==> src/rtl/mem_arbiter.sv <==
// Two-port arbiter sharing one single-port RAM: a write takes 2 cycles from grant to done, a read RD_LAT+1.
// Requesters wait in IDLE by holding req. Round-robin by default; define ARB_FIXED_PRIO_EN to give m0 strict priority.
module mem_arbiter #(
    parameter int ADDR_W = 32,
    parameter int DATA_W = 32,
    parameter int RD_LAT = 1
) (
    input  logic              clk,
    input  logic              rst,
    input  logic              m0_req,
    input  logic              m0_we,
    input  logic [ADDR_W-1:0] m0_addr,
    input  logic [DATA_W-1:0] m0_wdata,
    output logic              m0_gnt,
    output logic              m0_done,
    output logic [DATA_W-1:0] m0_rdata,
    input  logic              m1_req,
    input  logic              m1_we,
    input  logic [ADDR_W-1:0] m1_addr,
    input  logic [DATA_W-1:0] m1_wdata,
    output logic              m1_gnt,
    output logic              m1_done,
    output logic [DATA_W-1:0] m1_rdata,
    output logic [ADDR_W-1:0] ram_address,
    output logic [DATA_W-1:0] ram_data_in,
    output logic              ram_write_enable,
    input  logic [DATA_W-1:0] ram_data_out,
    output logic              busy
);

    typedef enum logic [1:0] {
        IDLE   = 2'd0,
        ACCESS = 2'd1,
        DONE   = 2'd2
    } state_t;

    localparam logic [1:0] CNT_LAST = 2'(RD_LAT - 1);

    state_t     state;
    state_t     state_nxt;
    logic       owner;
    logic       acc_we;
    logic [1:0] cnt;
    logic       any_req;
    logic       pick;

    assign any_req = m0_req || m1_req;

`ifdef ARB_FIXED_PRIO_EN
    assign pick = !m0_req;
`else
    logic ptr;

    // The pointer only matters on a tie; a lone requester always wins.
    assign pick = (m0_req && m1_req) ? ptr : m1_req;
`endif

    always_ff @(posedge clk) begin
        if (!rst) begin
            state <= IDLE;
        end else begin
            state <= state_nxt;
        end
    end

    always_comb begin
        state_nxt        = state;
        m0_gnt           = 1'b0;
        m1_gnt           = 1'b0;
        m0_done          = 1'b0;
        m1_done          = 1'b0;
        ram_write_enable = 1'b0;
        busy             = 1'b0;
        case (state)
            IDLE: begin
                if (any_req) begin
                    state_nxt = ACCESS;
                end
            end
            ACCESS: begin
                busy             = 1'b1;
                m0_gnt           = !owner;
                m1_gnt           = owner;
                ram_write_enable = acc_we;
                if (acc_we || cnt == CNT_LAST) begin
                    state_nxt = DONE;
                end
            end
            DONE: begin
                busy      = 1'b1;
                m0_gnt    = !owner;
                m1_gnt    = owner;
                m0_done   = !owner;
                m1_done   = owner;
                state_nxt = IDLE;
            end
            default: begin
                state_nxt = IDLE;
            end
        endcase
    end

    always_ff @(posedge clk) begin
        if (!rst) begin
            owner       <= 1'b0;
            acc_we      <= 1'b0;
            cnt         <= 2'd0;
            ram_address <= '0;
            ram_data_in <= '0;
            m0_rdata    <= '0;
            m1_rdata    <= '0;
`ifndef ARB_FIXED_PRIO_EN
            ptr         <= 1'b0;
`endif
        end else begin
            case (state)
                IDLE: begin
                    if (any_req) begin
                        owner       <= pick;
                        acc_we      <= pick ? m1_we : m0_we;
                        ram_address <= pick ? m1_addr : m0_addr;
                        cnt         <= 2'd0;
                        if (pick ? m1_we : m0_we) begin
                            ram_data_in <= pick ? m1_wdata : m0_wdata;
                        end
                    end
                end
                ACCESS: begin
                    if (!acc_we) begin
                        if (cnt == CNT_LAST) begin
                            if (owner) begin
                                m1_rdata <= ram_data_out;
                            end else begin
                                m0_rdata <= ram_data_out;
                            end
                        end else begin
                            cnt <= cnt + 2'd1;
                        end
                    end
                end
                DONE: begin
`ifndef ARB_FIXED_PRIO_EN
                    ptr <= !owner;
`endif
                end
                default: begin
                end
            endcase
        end
    end

endmodule
==> config.mk <==
export PLATFORM = asap7
export DESIGN_NAME = mem_arbiter
export DESIGN_NICKNAME = d
export VERILOG_FILES = /design/src/rtl/mem_arbiter.sv
export SDC_FILE = /design/constraint.sdc
export NUM_CORES = 1
export LEC_CHECK = 0
export ABC_AREA = 1
export BUFFER_PORTS_ARGS = -buffer_cell BUFx2_ASAP7_75t_R
export CORE_MARGIN = 3
export CORE_UTILIZATION = 30
export CORNER = BC
export CTS_BUF_LIST = BUFx4_ASAP7_75t_R BUFx8_ASAP7_75t_R BUFx16f_ASAP7_75t_R
export CTS_CLUSTER_DIAMETER = 5
export DETAILED_ROUTE_END_ITERATION = 12
export MAX_ROUTING_LAYER = M5
export PLACE_DENSITY_LB_ADDON = 0.25
export SETUP_SLACK_MARGIN = 40.0
export SLEW_MARGIN = 20
export SYNTH_ARGS = -nofsm -noshare
export SYNTH_HDL_FRONTEND = slang
export SYNTH_SLANG_ARGS = --single-unit
==> constraint.sdc <==
# times in ps, capacitances in fF
create_clock -name clk -period 204 [get_ports clk]
set_input_delay 0 -clock clk [delete_from_list [all_inputs] [get_ports clk]]
set_output_delay 0 -clock clk [all_outputs]
set_load 10 [all_outputs]
; ---- After elaboration in Yosys (flattened, before gate mapping)
; Cells that the tools add are included.
[totals]
ff_bits = 135
out_inout_bits = 134
wordCells = 49
inputBits = 166
[classes]
n_eq_ne = 6
addsub = 1
n_bitwise = 2
n_mux = 17
n_reduce_logical = 14
[op_table]
columns = cell, n
row1 = $mux 32, 2
row2 = $reduce_and 4->1, 3
row3 = $mux 2, 5
row4 = $mux 1, 8
row5 = $ne 2x2->1 const B, 4
row6 = $pmux 2 s2, 2
row7 = $logic_not 2->1, 2
row8 = $reduce_and 2->1, 2
row9 = $reduce_and 3->1, 1
row10 = $add 2x1->2 const B, 1
row11 = $eq 2x1->1 const B, 1
row12 = $eq 2x2->1 const B, 1
row13 = $logic_or 1x1->1, 2
row14 = $not 1->1, 2
row15 = $reduce_bool 2->1, 1
row16 = $reduce_or 2->1, 1
row17 = $logic_and 1x1->1, 1
row18 = $logic_not 1->1, 1

; ---- Logic depth before layout (Yosys ltp)
; Gate-level depths: netlist (run 1).
[logic_depth]
depth_word = 4
ltp_mapped = 8
depth_no_buf = 7

; ---- Worst setup path after synthesis (run 1)
; No wires, ideal clock.
[synth_timing]
path_type = flip-flop to flip-flop
from = register state[0]
to = register m1_rdata[16]
setup_ps = 13.9
path_stages_with_launch = 8
required_ps = 190.1
period_less_slack_ps = 179.5
arrival_ps = 165.6
n_path_buf = 1
path_slack_ps = 24.5
cell_sequence = DFFHQNx1 INVx4 NAND2x2 NOR2x2 NAND2x2 BUFx12f OAI21x1 AOI21x1
[synth_via]
elab_chain_cells = 2
[synth_rtl]
columns = item, line_no
row1 = start: declaration, 39  ; state_t state;
row2 = start signal: assignment, 62  ; state <= state_nxt;
row3 = $eq 2x1->1, 116  ; case (state)
row4 = $reduce_and 4->1 (no source line), -
row5 = end signal: assignment, 132  ; m1_rdata <= ram_data_out;
row6 = end: declaration, 23  ; output logic [DATA_W-1:0] m1_rdata,
; No other way between the ends.
; A chain may end at the register's enable or synchronous reset.

; ---- Worst setup path in the final report (run 1)
[layout_timing]
from = register state[1]
to = register m1_rdata[30]
; Same word-level chain as after synthesis.

==> run metrics, run 1 <==
count of input and output buffers=299; Distinct cells, synth=22; non-filler cells, final=2064; part of the Yosys area used for sequential elements=33.7%; IO Pins=300; Max Clk Rate=5000 MHz; synthesized area per cell=0.125 um^2; fin nets=2074; Final ANT Viol Nets=0; Slew Limit Fails=0; Clk Latency, worst-skew pair=79 ps; hpwl dp=2710 um; Final setup viols=0; Min Hold Slack=-28.2 ps; worst reg2reg setup slack=4 ps; Reg-to-Reg Start=state[1]$_SDFFE_PN0P_; CTS buffer count=17; root buffer cell=BUFx4; area delta synth->final=78.9%; Syn Std Cell Area=117 um^2; Pwr Density=20500 mW/mm^2; Peak supply drop=10.1 mV; Synth Register Bits=135; die height=25.7 um; area leader, netlist=DFFHQNx1; Die Wd=25.7 um; M4 wire len=623 um; M2 wire length=1540 um; wire length on M3=2190 um; Placement Cell Area=142 um^2; setup TNS=0 ps; post-route cell area=209 um^2; CTS tree=done; Slew HR=73.9%; critical path capture point type=flop; critical path class=flop to flop; leakage=142 nW; Comb power frac=39.0%; via count=12400; detailed router's first-iteration violation count=117; final wirelength=4620 um; minimum clock period=200 ps; overall global routing resource usage=9.19%; Clock Skews=4.91 ps; # diodes=0; Net Switching=1.45 mW; grt total ovfl=0; worst min path class=input port to flop; Worst path max stage delay=47 ps; vias in the first global route=9998; Internal Power=2.83 mW; reg2reg path depth=10; Pwr Total=4.28 mW; FF-to-FF End=m1_rdata[30]$_SDFFE_PN0P_; final-report hold violation count=52; fraction of layout cells with a size suffix above 1=58.9%; RePlAce Congestion=0.562; worst-margin pin slew=83.5 ps; final core occ=54.6%; core area=382 um^2; initial core utilization=30.5%; Worst path slowest cell=DFFHQNx2; Residual DRC=0; area share of the largest cell type after synthesis=33.7%; CP endpoint=m1_rdata[30]$_SDFFE_PN0P_; CTS Buffer Depth=2; die footprint=661 um^2; Max H-tree Level=4; DP Cell Count=1342; via density per instance=5.99; critical-path maximum fanout=8; syn_nets=1100; CP arrival=264 ps; violated checks=hold timing; period utilization=98.0%; Startpoint Class=flop; Critical Path RT=268 ps; largest net degree at the start of global routing=34; PnR worst setup slack=4.13 ps; cells after synthesis=934; clock group share of total power=34.4%; Seq pwr share=26.7%; status=finished with violations; top post-synthesis cells by area=DFFHQNx1, NAND2x1, AOI21x1; synth warn=1; max_cap viols=0; Worst-path clk slew=11 ps; # rows=72; wire per inst=2.24 um; Net Sw Frac=33.8%; crit path from=state[1]$_SDFFE_PN0P_; clk sink count=135; first-pass GRT wire length=5820 um; critical-path cell list=BUFx6f, NAND2x2, BUFx6f, BUFx6f, NOR2x2, NAND2x2, BUFx6f, BUFx12f, OAI21x1, AOI21x1; unrepaired setup endpoints after global routing=yes; DP Worst Slack=14.4 ps; crit-path most repeated cell=BUFx6f; total iterations of the first detailed-routing run=4
## power groups by stage
stage,Combinational [mW],Clock (mW),Sequential (mW)
after global placement,1.12,0,1.17
after CTS,1.48,1.49,1.14
after detailed placement,1.12,0,1.17
final,1.67,1.47,1.14
after global routing,1.72,1.53,1.14
after floorplan,0.921,0,1.17
## cells in the mapped netlist, drive strengths merged
| master | n |
|---|---|
| OAI21 | 98 |
| AO21 | 34 |
| NOR2 | 12 |
| AND3 | 3 |
| BUF | 72 |
| NAND3 | 65 |
| DFFHQN | 135 |
| AND2 | 5 |
| AOI21 | 131 |
| AOI211 | 1 |
| OR2 | 1 |
| NAND2 | 235 |
| INV | 139 |
| OA21 | 3 |
## sequential cells by signal, indices dropped and copies added (netlist names)
name	cells
cnt	2
ram_address	32
ram_data_in	32
m0_rdata	32
acc_we	1
owner	1
state	2
m1_rdata	32
ptr	1
## cells by family after synthesis
| family | share of synthesized area, % |
|---|---|
| simple gates | 28.3 |
| compound gates | 25.9 |
| buf+inv | 12.1 |
| flops | 33.7 |
## worst min-delay path by stage
stage | from | to | depth (start not counted)
after floorplan | rst | state[1]$_SDFFE_PN0P_ | 1
after global routing | m1_addr[23] | ram_address[23]$_SDFFE_PN0P_ | 6
after global placement | ram_data_out[1] | m0_rdata[1]$_SDFFE_PN0P_ | 3
after detailed placement | rst | acc_we$_SDFFE_PN0P_ | 2
after CTS | m1_addr[12] | ram_address[12]$_SDFFE_PN0P_ | 4
final | m0_addr[15] | ram_address[15]$_SDFFE_PN0P_ | 6
## per-layer routing
metal | GRT usage [%] | vias to the layer above | part of all wire, %
M2 | 14.2 | 6491 | 33
M1 | - | 4885 | -
M7 | - | - | 0
M3 | 13.1 | 800 | 47
M4 | 4.68 | 187 | 13
M5 | 2.71 | 0 | 5.7
M6 | - | 0 | 0
## area by class of cell
cell class,count,area [um^2]
inverter,139,6.30
timing repair buffer,1027,85.2
tap,144,4.20
fill,1662,173
multi-input combinational,588,66.3
sequential,135,39.4
clock buffer,25,6.85
clock inverter,6,0.379
## worst max-delay path, delay by kind of cell (launching register included)
kind	cells	cell delay (ps)
DFF	1	47
and+or+nand+nor	3	36
AOI/OAI and AO/OA	2	17
buffers and inverters	5	79
## layout by cell type (no fill, tap or decap), drive strengths merged
master and n:
AND2 5, AND3 3, AO21 34, AOI21 131, AOI211 1, BUF 1052
DFFHQN 135, INV 145, NAND2 235, NAND3 65, NOR2 12, OA21 3
OAI21 98, OR2 1
## timing repair
item                       CTS  global route
pin swaps                   63            58
hold endpoints to repair   135            66
setup buffers               34             4
setup endpoints to repair  138           170
gates cloned                20             2
hold buffers               286           345
resized for setup           92            57
Note: power is estimated with default switching activity, not from simulation.
==> run 2: changes to the inputs <==
- CORE_UTILIZATION: 30 -> 40
==> run 2 against run 1 <==
- the run still ends with hold timing unresolved
- routed wire length up 8.8%
- combinational power up 3%
- clock skew up 0.83 ps
- final cell count down 1.1%
- fmax down 0.57%
==> run metrics, run 2 (synthesis results as in run 1) <==
status=finished with violations (unchanged); violated checks=hold timing (unchanged); Top Usage Layer GRT=M2 (unchanged); largest net degree at the start of global routing=34 (unchanged); first-pass GRT wire length=5770 um (was 5820 um); Max Clk Rate=4970 MHz (was 5000 MHz); worst-margin pin slew=99.7 ps (was 83.5 ps); worst reg2reg setup slack=3 ps (was 4 ps); initial core utilization=41.0% (was 30.5%); minimum clock period=201 ps (was 200 ps); worst min path class=input port to flop (unchanged); Die Wd=23.1 um (was 25.7 um); die height=23.1 um (was 25.7 um); critical path capture point type=flop (unchanged); CTS Buffer Depth=2 (unchanged); Residual DRC=0 (unchanged); fin nets=2070 (was 2074); Global Route M2 Usage=17.0% (was 14.2%); core area=285 um^2 (was 382 um^2); post-route cell area=209 um^2 (about the same); Final setup viols=0 (unchanged); final-report hold violation count=53 (was 52); Slew Limit Fails=0 (unchanged); Critical Path RT=266 ps (was 268 ps); Pwr Density=20500 mW/mm^2 (about the same); Slew HR=68.9% (was 73.9%); wire per inst=2.46 um (was 2.24 um); DP Cell Count=1316 (was 1342); grt total ovfl=0 (unchanged); Max H-tree Level=4 (unchanged); FF-to-FF End=m1_rdata[2]$_SDFFE_PN0P_ (was m1_rdata[30]$_SDFFE_PN0P_); Final ANT Viol Nets=0 (unchanged); clk sink count=135 (unchanged); crit path from=state[1]$_SDFFE_PN0P_ (unchanged); Startpoint Class=flop (unchanged); root buffer cell=BUFx4 (unchanged); max_cap viols=0 (unchanged); non-filler cells, final=2041 (was 2064); Placement Cell Area=140 um^2 (was 142 um^2); leakage=143 nW (was 142 nW); # rows=62 (was 72); via density per instance=6.31 (was 5.99); unrepaired setup endpoints after global routing=yes (unchanged); detailed router's first-iteration violation count=153 (was 117); Min Hold Slack=-26.7 ps (was -28.2 ps); M3 usage=16.5% (was 13.1%); count of input and output buffers=299 (unchanged); fraction of layout cells with a size suffix above 1=58.7% (was 58.9%); Clock Skews=5.75 ps (was 4.91 ps); Peak supply drop=10.6 mV (was 10.1 mV); M4 wire len=734 um (was 623 um); final-layout fill cell count=1034 (was 1662); Reg-to-Reg Start=state[1]$_SDFFE_PN0P_ (unchanged); reg2reg path depth=10 (unchanged); leading cell types in the layout, fill and taps excluded=BUFx2, NAND2x1, INVx1, DFFHQNx1, AOI21x1 (was BUFx2, NAND2x1, INVx1, AOI21x1, DFFHQNx1); CTS tree=done (unchanged); M2 wire length=1590 um (was 1540 um); total iterations of the first detailed-routing run=4 (unchanged); area delta synth->final=78.9% (about the same); critical path class=flop to flop (unchanged); final wirelength=5020 um (was 4620 um); period utilization=98.5% (was 98.0%); overall global routing resource usage=11.4% (was 9.19%); setup TNS=0 ps (unchanged); M4 usage=6.26% (was 4.68%); commonest non-fill, non-tap cell in the layout=BUFx2 (unchanged); via count=12900 (was 12400); wire length on M3=2420 um (was 2190 um); vias in the first global route=9827 (was 9998); RePlAce Congestion=0.577 (was 0.562); critical-path maximum fanout=5 (was 8); # diodes=0 (unchanged); Worst-path clk slew=12 ps (was 11 ps); CTS buffer count=17 (unchanged); IO Pins=300 (unchanged); hpwl dp=2650 um (was 2710 um); die footprint=533 um^2 (was 661 um^2); Clk Latency, worst-skew pair=79 ps (about the same); final core occ=73.3% (was 54.6%); CP endpoint=m1_rdata[2]$_SDFFE_PN0P_ (was m1_rdata[30]$_SDFFE_PN0P_); CP arrival=263 ps (was 264 ps)
## run 2: changes by cell type in the layout (fill, tap and decap cells not counted), moves of 4 or more
cell / change
BUFx2: +20
BUFx3: -28
BUFx6f: -9
BUFx12f: +16
BUFx16f: -4
## run 2: what timing repair did
item                                    4_1_cts  5_1_grt
endpoints found under the setup margin      134      142
gates cloned                                 23        6
endpoints found under the hold margin       135       65
hold buffers                                283      342
pin swaps                                    46       76
resized for setup                           116       52
setup buffers                                35        4
## run 2: routing by layer
layer / up-vias / part of all wire (%)
M6: 0 / 0
M5: 0 / 5.7
M7: - / 0
M4: 197 / 15
M3: 1077 / 48
M2: 6718 / 32
M1: 4878 / -
## run 2: area by class of cell
class / instances / area (um^2) / area share, %
Clock inverter: 10 / 0.802 / 0.384
Sequential cell: 135 / 39.4 / 18.9
Inverter: 139 / 6.30 / 3.02
Multi-Input combinational cell: 588 / 66.3 / 31.8
Timing Repair Buffer: 1023 / 86.1 / 41.3
Tap cell: 124 / 3.62 / 1.73
Clock buffer: 22 / 6.18 / 2.96
## run 2: worst max-delay path, cell delays in order (launching register included)
cell	delay, ps
DFFHQNx2	53
NAND2x2	17
BUFx6f	16
BUFx6f	12
NOR2x2	8
NAND2x2	11
BUFx6f	17
BUFx12f	15
BUFx12f	13
OAI21x1	8
AOI21x1	9
## run 2: per-stage QoR
stage / setup slack, ps / power, mW
after global placement: 10.5 / 2.27
final: 2.99 / 4.28
after global routing: -2.34 / 4.37
after detailed placement: 9.00 / 2.28
after floorplan: 28.1 / 2.09
after CTS: 3.37 / 4.04
## run 2: worst min path at each step
stage | startpoint | endpoint | slack (ps) | depth (start not counted)
2_1_floorplan | rst | state[1]$_SDFFE_PN0P_ | 0.008 | 1
3_3_place_gp | rst | acc_we$_SDFFE_PN0P_ | 21 | 2
3_5_place_dp | rst | acc_we$_SDFFE_PN0P_ | 21 | 2
4_1_cts | m0_addr[31] | ram_address[31]$_SDFFE_PN0P_ | -54 | 4
5_1_grt | m0_wdata[19] | ram_data_in[19]$_SDFFE_PN0P_ | -28 | 7
6_report | m0_wdata[19] | ram_data_in[19]$_SDFFE_PN0P_ | -27 | 7
## run 2: report_power, final
part           internal [mW]  total [mW]  switching, mW
Combinational          0.760        1.72          0.963
Sequential              1.11        1.14         0.0283
Clock                  0.912        1.42          0.506
Total                   2.79        4.28           1.50
==> run 3: changes to the inputs <==
- BUFFER_PORTS_ARGS: -buffer_cell BUFx2_ASAP7_75t_R -> default
- CORE_ASPECT_RATIO: default -> 1.1
- DONT_BUFFER_PORTS: default -> 1
- GPL_TIMING_DRIVEN: default -> 1
==> run 3 against run 2 <==
- the run still ends with hold timing unresolved
- count of clock-buffer cells in the layout fell by 3
- worst setup slack improved by 8.3 ps
- core utilization fell by 9.7 points
- global-route usage fell by 0.70 points
- non-clock buffer count fell by 410
- sequential share of layout area rose by 2.9 points
- register-to-register slack improved by 10 ps
- die area barely moved
- sequential power barely moved
- final area fell by 13%
- critical endpoint is now m1_gnt
- largest power group unchanged
==> run metrics, run 3 (synthesis results as in run 1) <==
status=finished with violations (unchanged); violated checks=hold timing (unchanged); M4 usage=6.48% (was 6.26%); period utilization=94.5% (was 98.5%); worst min path class=input port to flop (unchanged); # rows=65 (was 62); Max Clk Rate=5190 MHz (was 4970 MHz); fin nets=1660 (was 2070); Slew HR=71.1% (was 68.9%); first-pass GRT wire length=5380 um (was 5770 um); final-report hold violation count=65 (was 53); fraction of layout cells with a size suffix above 1=49.7% (was 58.7%); initial core utilization=40.9% (was 41.0%); Register Area=39.4 um^2 (about the same); Global Route M2 Usage=15.2% (was 17.0%); vias in the first global route=8613 (was 9827); die height=23.9 um (was 23.1 um); CTS Buffer Depth=2 (unchanged); clk sink count=135 (unchanged); overall global routing resource usage=10.7% (was 11.4%); setup TNS=0 ps (unchanged); Min Hold Slack=-51.1 ps (was -26.7 ps); commonest non-fill, non-tap cell in the layout=BUFx2 (unchanged); DP Worst Slack=12.1 ps (was 9.00 ps); Residual DRC=0 (unchanged); total iterations of the first detailed-routing run=4 (unchanged); M3 usage=15.4% (was 16.5%); Worst path slowest cell=DFFHQNx2 (unchanged); CTS tree=done (unchanged); detailed router's first-iteration violation count=146 (was 153); CTS buffer count=17 (unchanged); minimum clock period=193 ps (was 201 ps); leading cell types in the layout, fill and taps excluded=BUFx2, NAND2x1, AOI21x1, DFFHQNx1, INVx1 (was BUFx2, NAND2x1, INVx1, DFFHQNx1, AOI21x1); leakage=126 nW (was 143 nW); wire per inst=2.56 um (was 2.46 um); die footprint=533 um^2 (about the same); critical-path maximum fanout=3 (was 5); grt total ovfl=0 (unchanged); final-layout fill cell count=1132 (was 1034); Top Usage Layer GRT=M3 (was M2); via count=10500 (was 12900); critical path capture point type=output port (was flop); RePlAce Congestion=0.554 (was 0.577); IO Pins=300 (unchanged); final wirelength=4190 um (was 5020 um); Final setup viols=0 (unchanged); Worst-path clk slew=13 ps (was 12 ps); Multi-input gate area=68.3 um^2 (was 66.3 um^2); CP arrival=193 ps (was 263 ps); critical path class=flop to output port (was flop to flop); Clock Skews=4.82 ps (was 5.75 ps); Pwr Density=22400 mW/mm^2 (was 20500 mW/mm^2); worst-margin pin slew=92.5 ps (was 99.7 ps); Final ANT Viol Nets=0 (unchanged); Placement Cell Area=120 um^2 (was 140 um^2); Worst path max stage delay=48 ps (was 53 ps); via density per instance=6.41 (was 6.31); post-route cell area=181 um^2 (was 209 um^2); PnR worst setup slack=11.3 ps (was 2.99 ps); Slew Limit Fails=0 (unchanged); max_cap viols=0 (unchanged); Clk Latency, worst-skew pair=79 ps (about the same); unrepaired setup endpoints after global routing=yes (unchanged); Critical Path RT=204 ps (was 266 ps); root buffer cell=BUFx4 (unchanged); area delta synth->final=55.4% (was 78.9%); Die Wd=22.3 um (was 23.1 um); largest net degree at the start of global routing=34 (unchanged); count of input and output buffers=0 (was 299); hpwl dp=2530 um (was 2650 um); # diodes=0 (unchanged); Startpoint Class=flop (unchanged); Max H-tree Level=4 (unchanged); Peak supply drop=12.3 mV (was 10.6 mV); core area=285 um^2 (about the same); critical-path cell list=INVx4, NOR2x1, INVx2, NAND2x2, AND2x4 (was NAND2x2, BUFx6f, BUFx6f, NOR2x2, NAND2x2, BUFx6f, BUFx12f, BUFx12f, OAI21x1, AOI21x1)
run 3: cell count changes in the layout (fill, tap and decap cells not counted), moves of 3 or more:
cell,change
BUFx10,-3
BUFx2,-409
INVx1,-5
INVx2,+3
NAND2x1,-21
NAND2x2,+21
NAND3x1,-6
NAND3x2,+6
run 3: final timing paths:
| kind | to | slack, ps | cells after the start | start |
|---|---|---|---|---|
| worst max-delay path | m1_gnt | 11 | 5 | state[0]$_SDFFE_PN0P_ |
| worst min-delay path | ram_address[9]$_SDFFE_PN0P_ | -51 | 4 | m1_addr[9] |
| worst max register to register | m0_rdata[14]$_SDFFE_PN0P_ | 13 | 9 | state[1]$_SDFFE_PN0P_ |
| worst min register to register | cnt[0]$_SDFFE_PN0P_ | 51 | 2 | cnt[0]$_SDFFE_PN0P_ |
run 3: where the power goes:
part | total, mW | internal [mW] | switching [mW]
Clock | 1.37 | 0.842 | 0.531
Sequential | 1.14 | 1.11 | 0.0283
Combinational | 1.54 | 0.627 | 0.916
run 3: critical path: cells and delay by family, from the launching register on:
| family | cells | cell delay, ps |
|---|---|---|
| buffers and inverters | 2 | 20 |
| flip-flops | 1 | 48 |
| AND/OR/NAND/NOR | 3 | 41 |
run 3: cell type report:
type | count | area share (%)
clock buffers | 19 | 3.04
clock inverters | 13 | 0.772
inverters | 139 | 3.51
multi-input cells | 588 | 37.7
flip-flops and latches | 135 | 21.7
well taps | 130 | 2.09
repair buffers | 613 | 31.2
run 3: per-layer routing:
layer | vias up | share of wire, % | wire length (um)
M7 | - | 0 | 0
M6 | 0 | 0 | 0
M5 | 0 | 7.5 | 313
M4 | 188 | 16 | 654
M3 | 756 | 45 | 1880
M2 | 5493 | 32 | 1340
M1 | 4053 | - | -
run 3: per-stage QoR:
| stage | power [mW] | utilization [%] | hold slack (ps) | cells |
|---|---|---|---|---|
| floorplan | 2.09 | - | 0.00822 | 934 |
| global placement | 2.12 | 42.0 | 2.63 | 1032 |
| detailed placement | 2.13 | 42.0 | 2.73 | 1032 |
| CTS | 3.91 | 55.6 | -61.6 | 1356 |
| global route | 4.16 | 63.6 | -52.9 | 1637 |
| finish | 4.06 | 63.6 | -51.1 | 1637 |
run 3: repair_timing:
| action | CTS | global route |
|---|---|---|
| gates cloned | 25 | 2 |
| hold buffers | 227 | 274 |
| gates resized for setup | 139 | 26 |
| setup buffers | 40 | 5 |
| pin swaps | 22 | 31 |
| hold endpoints to repair | 135 | 130 |
| setup endpoints to repair | 137 | 143 |
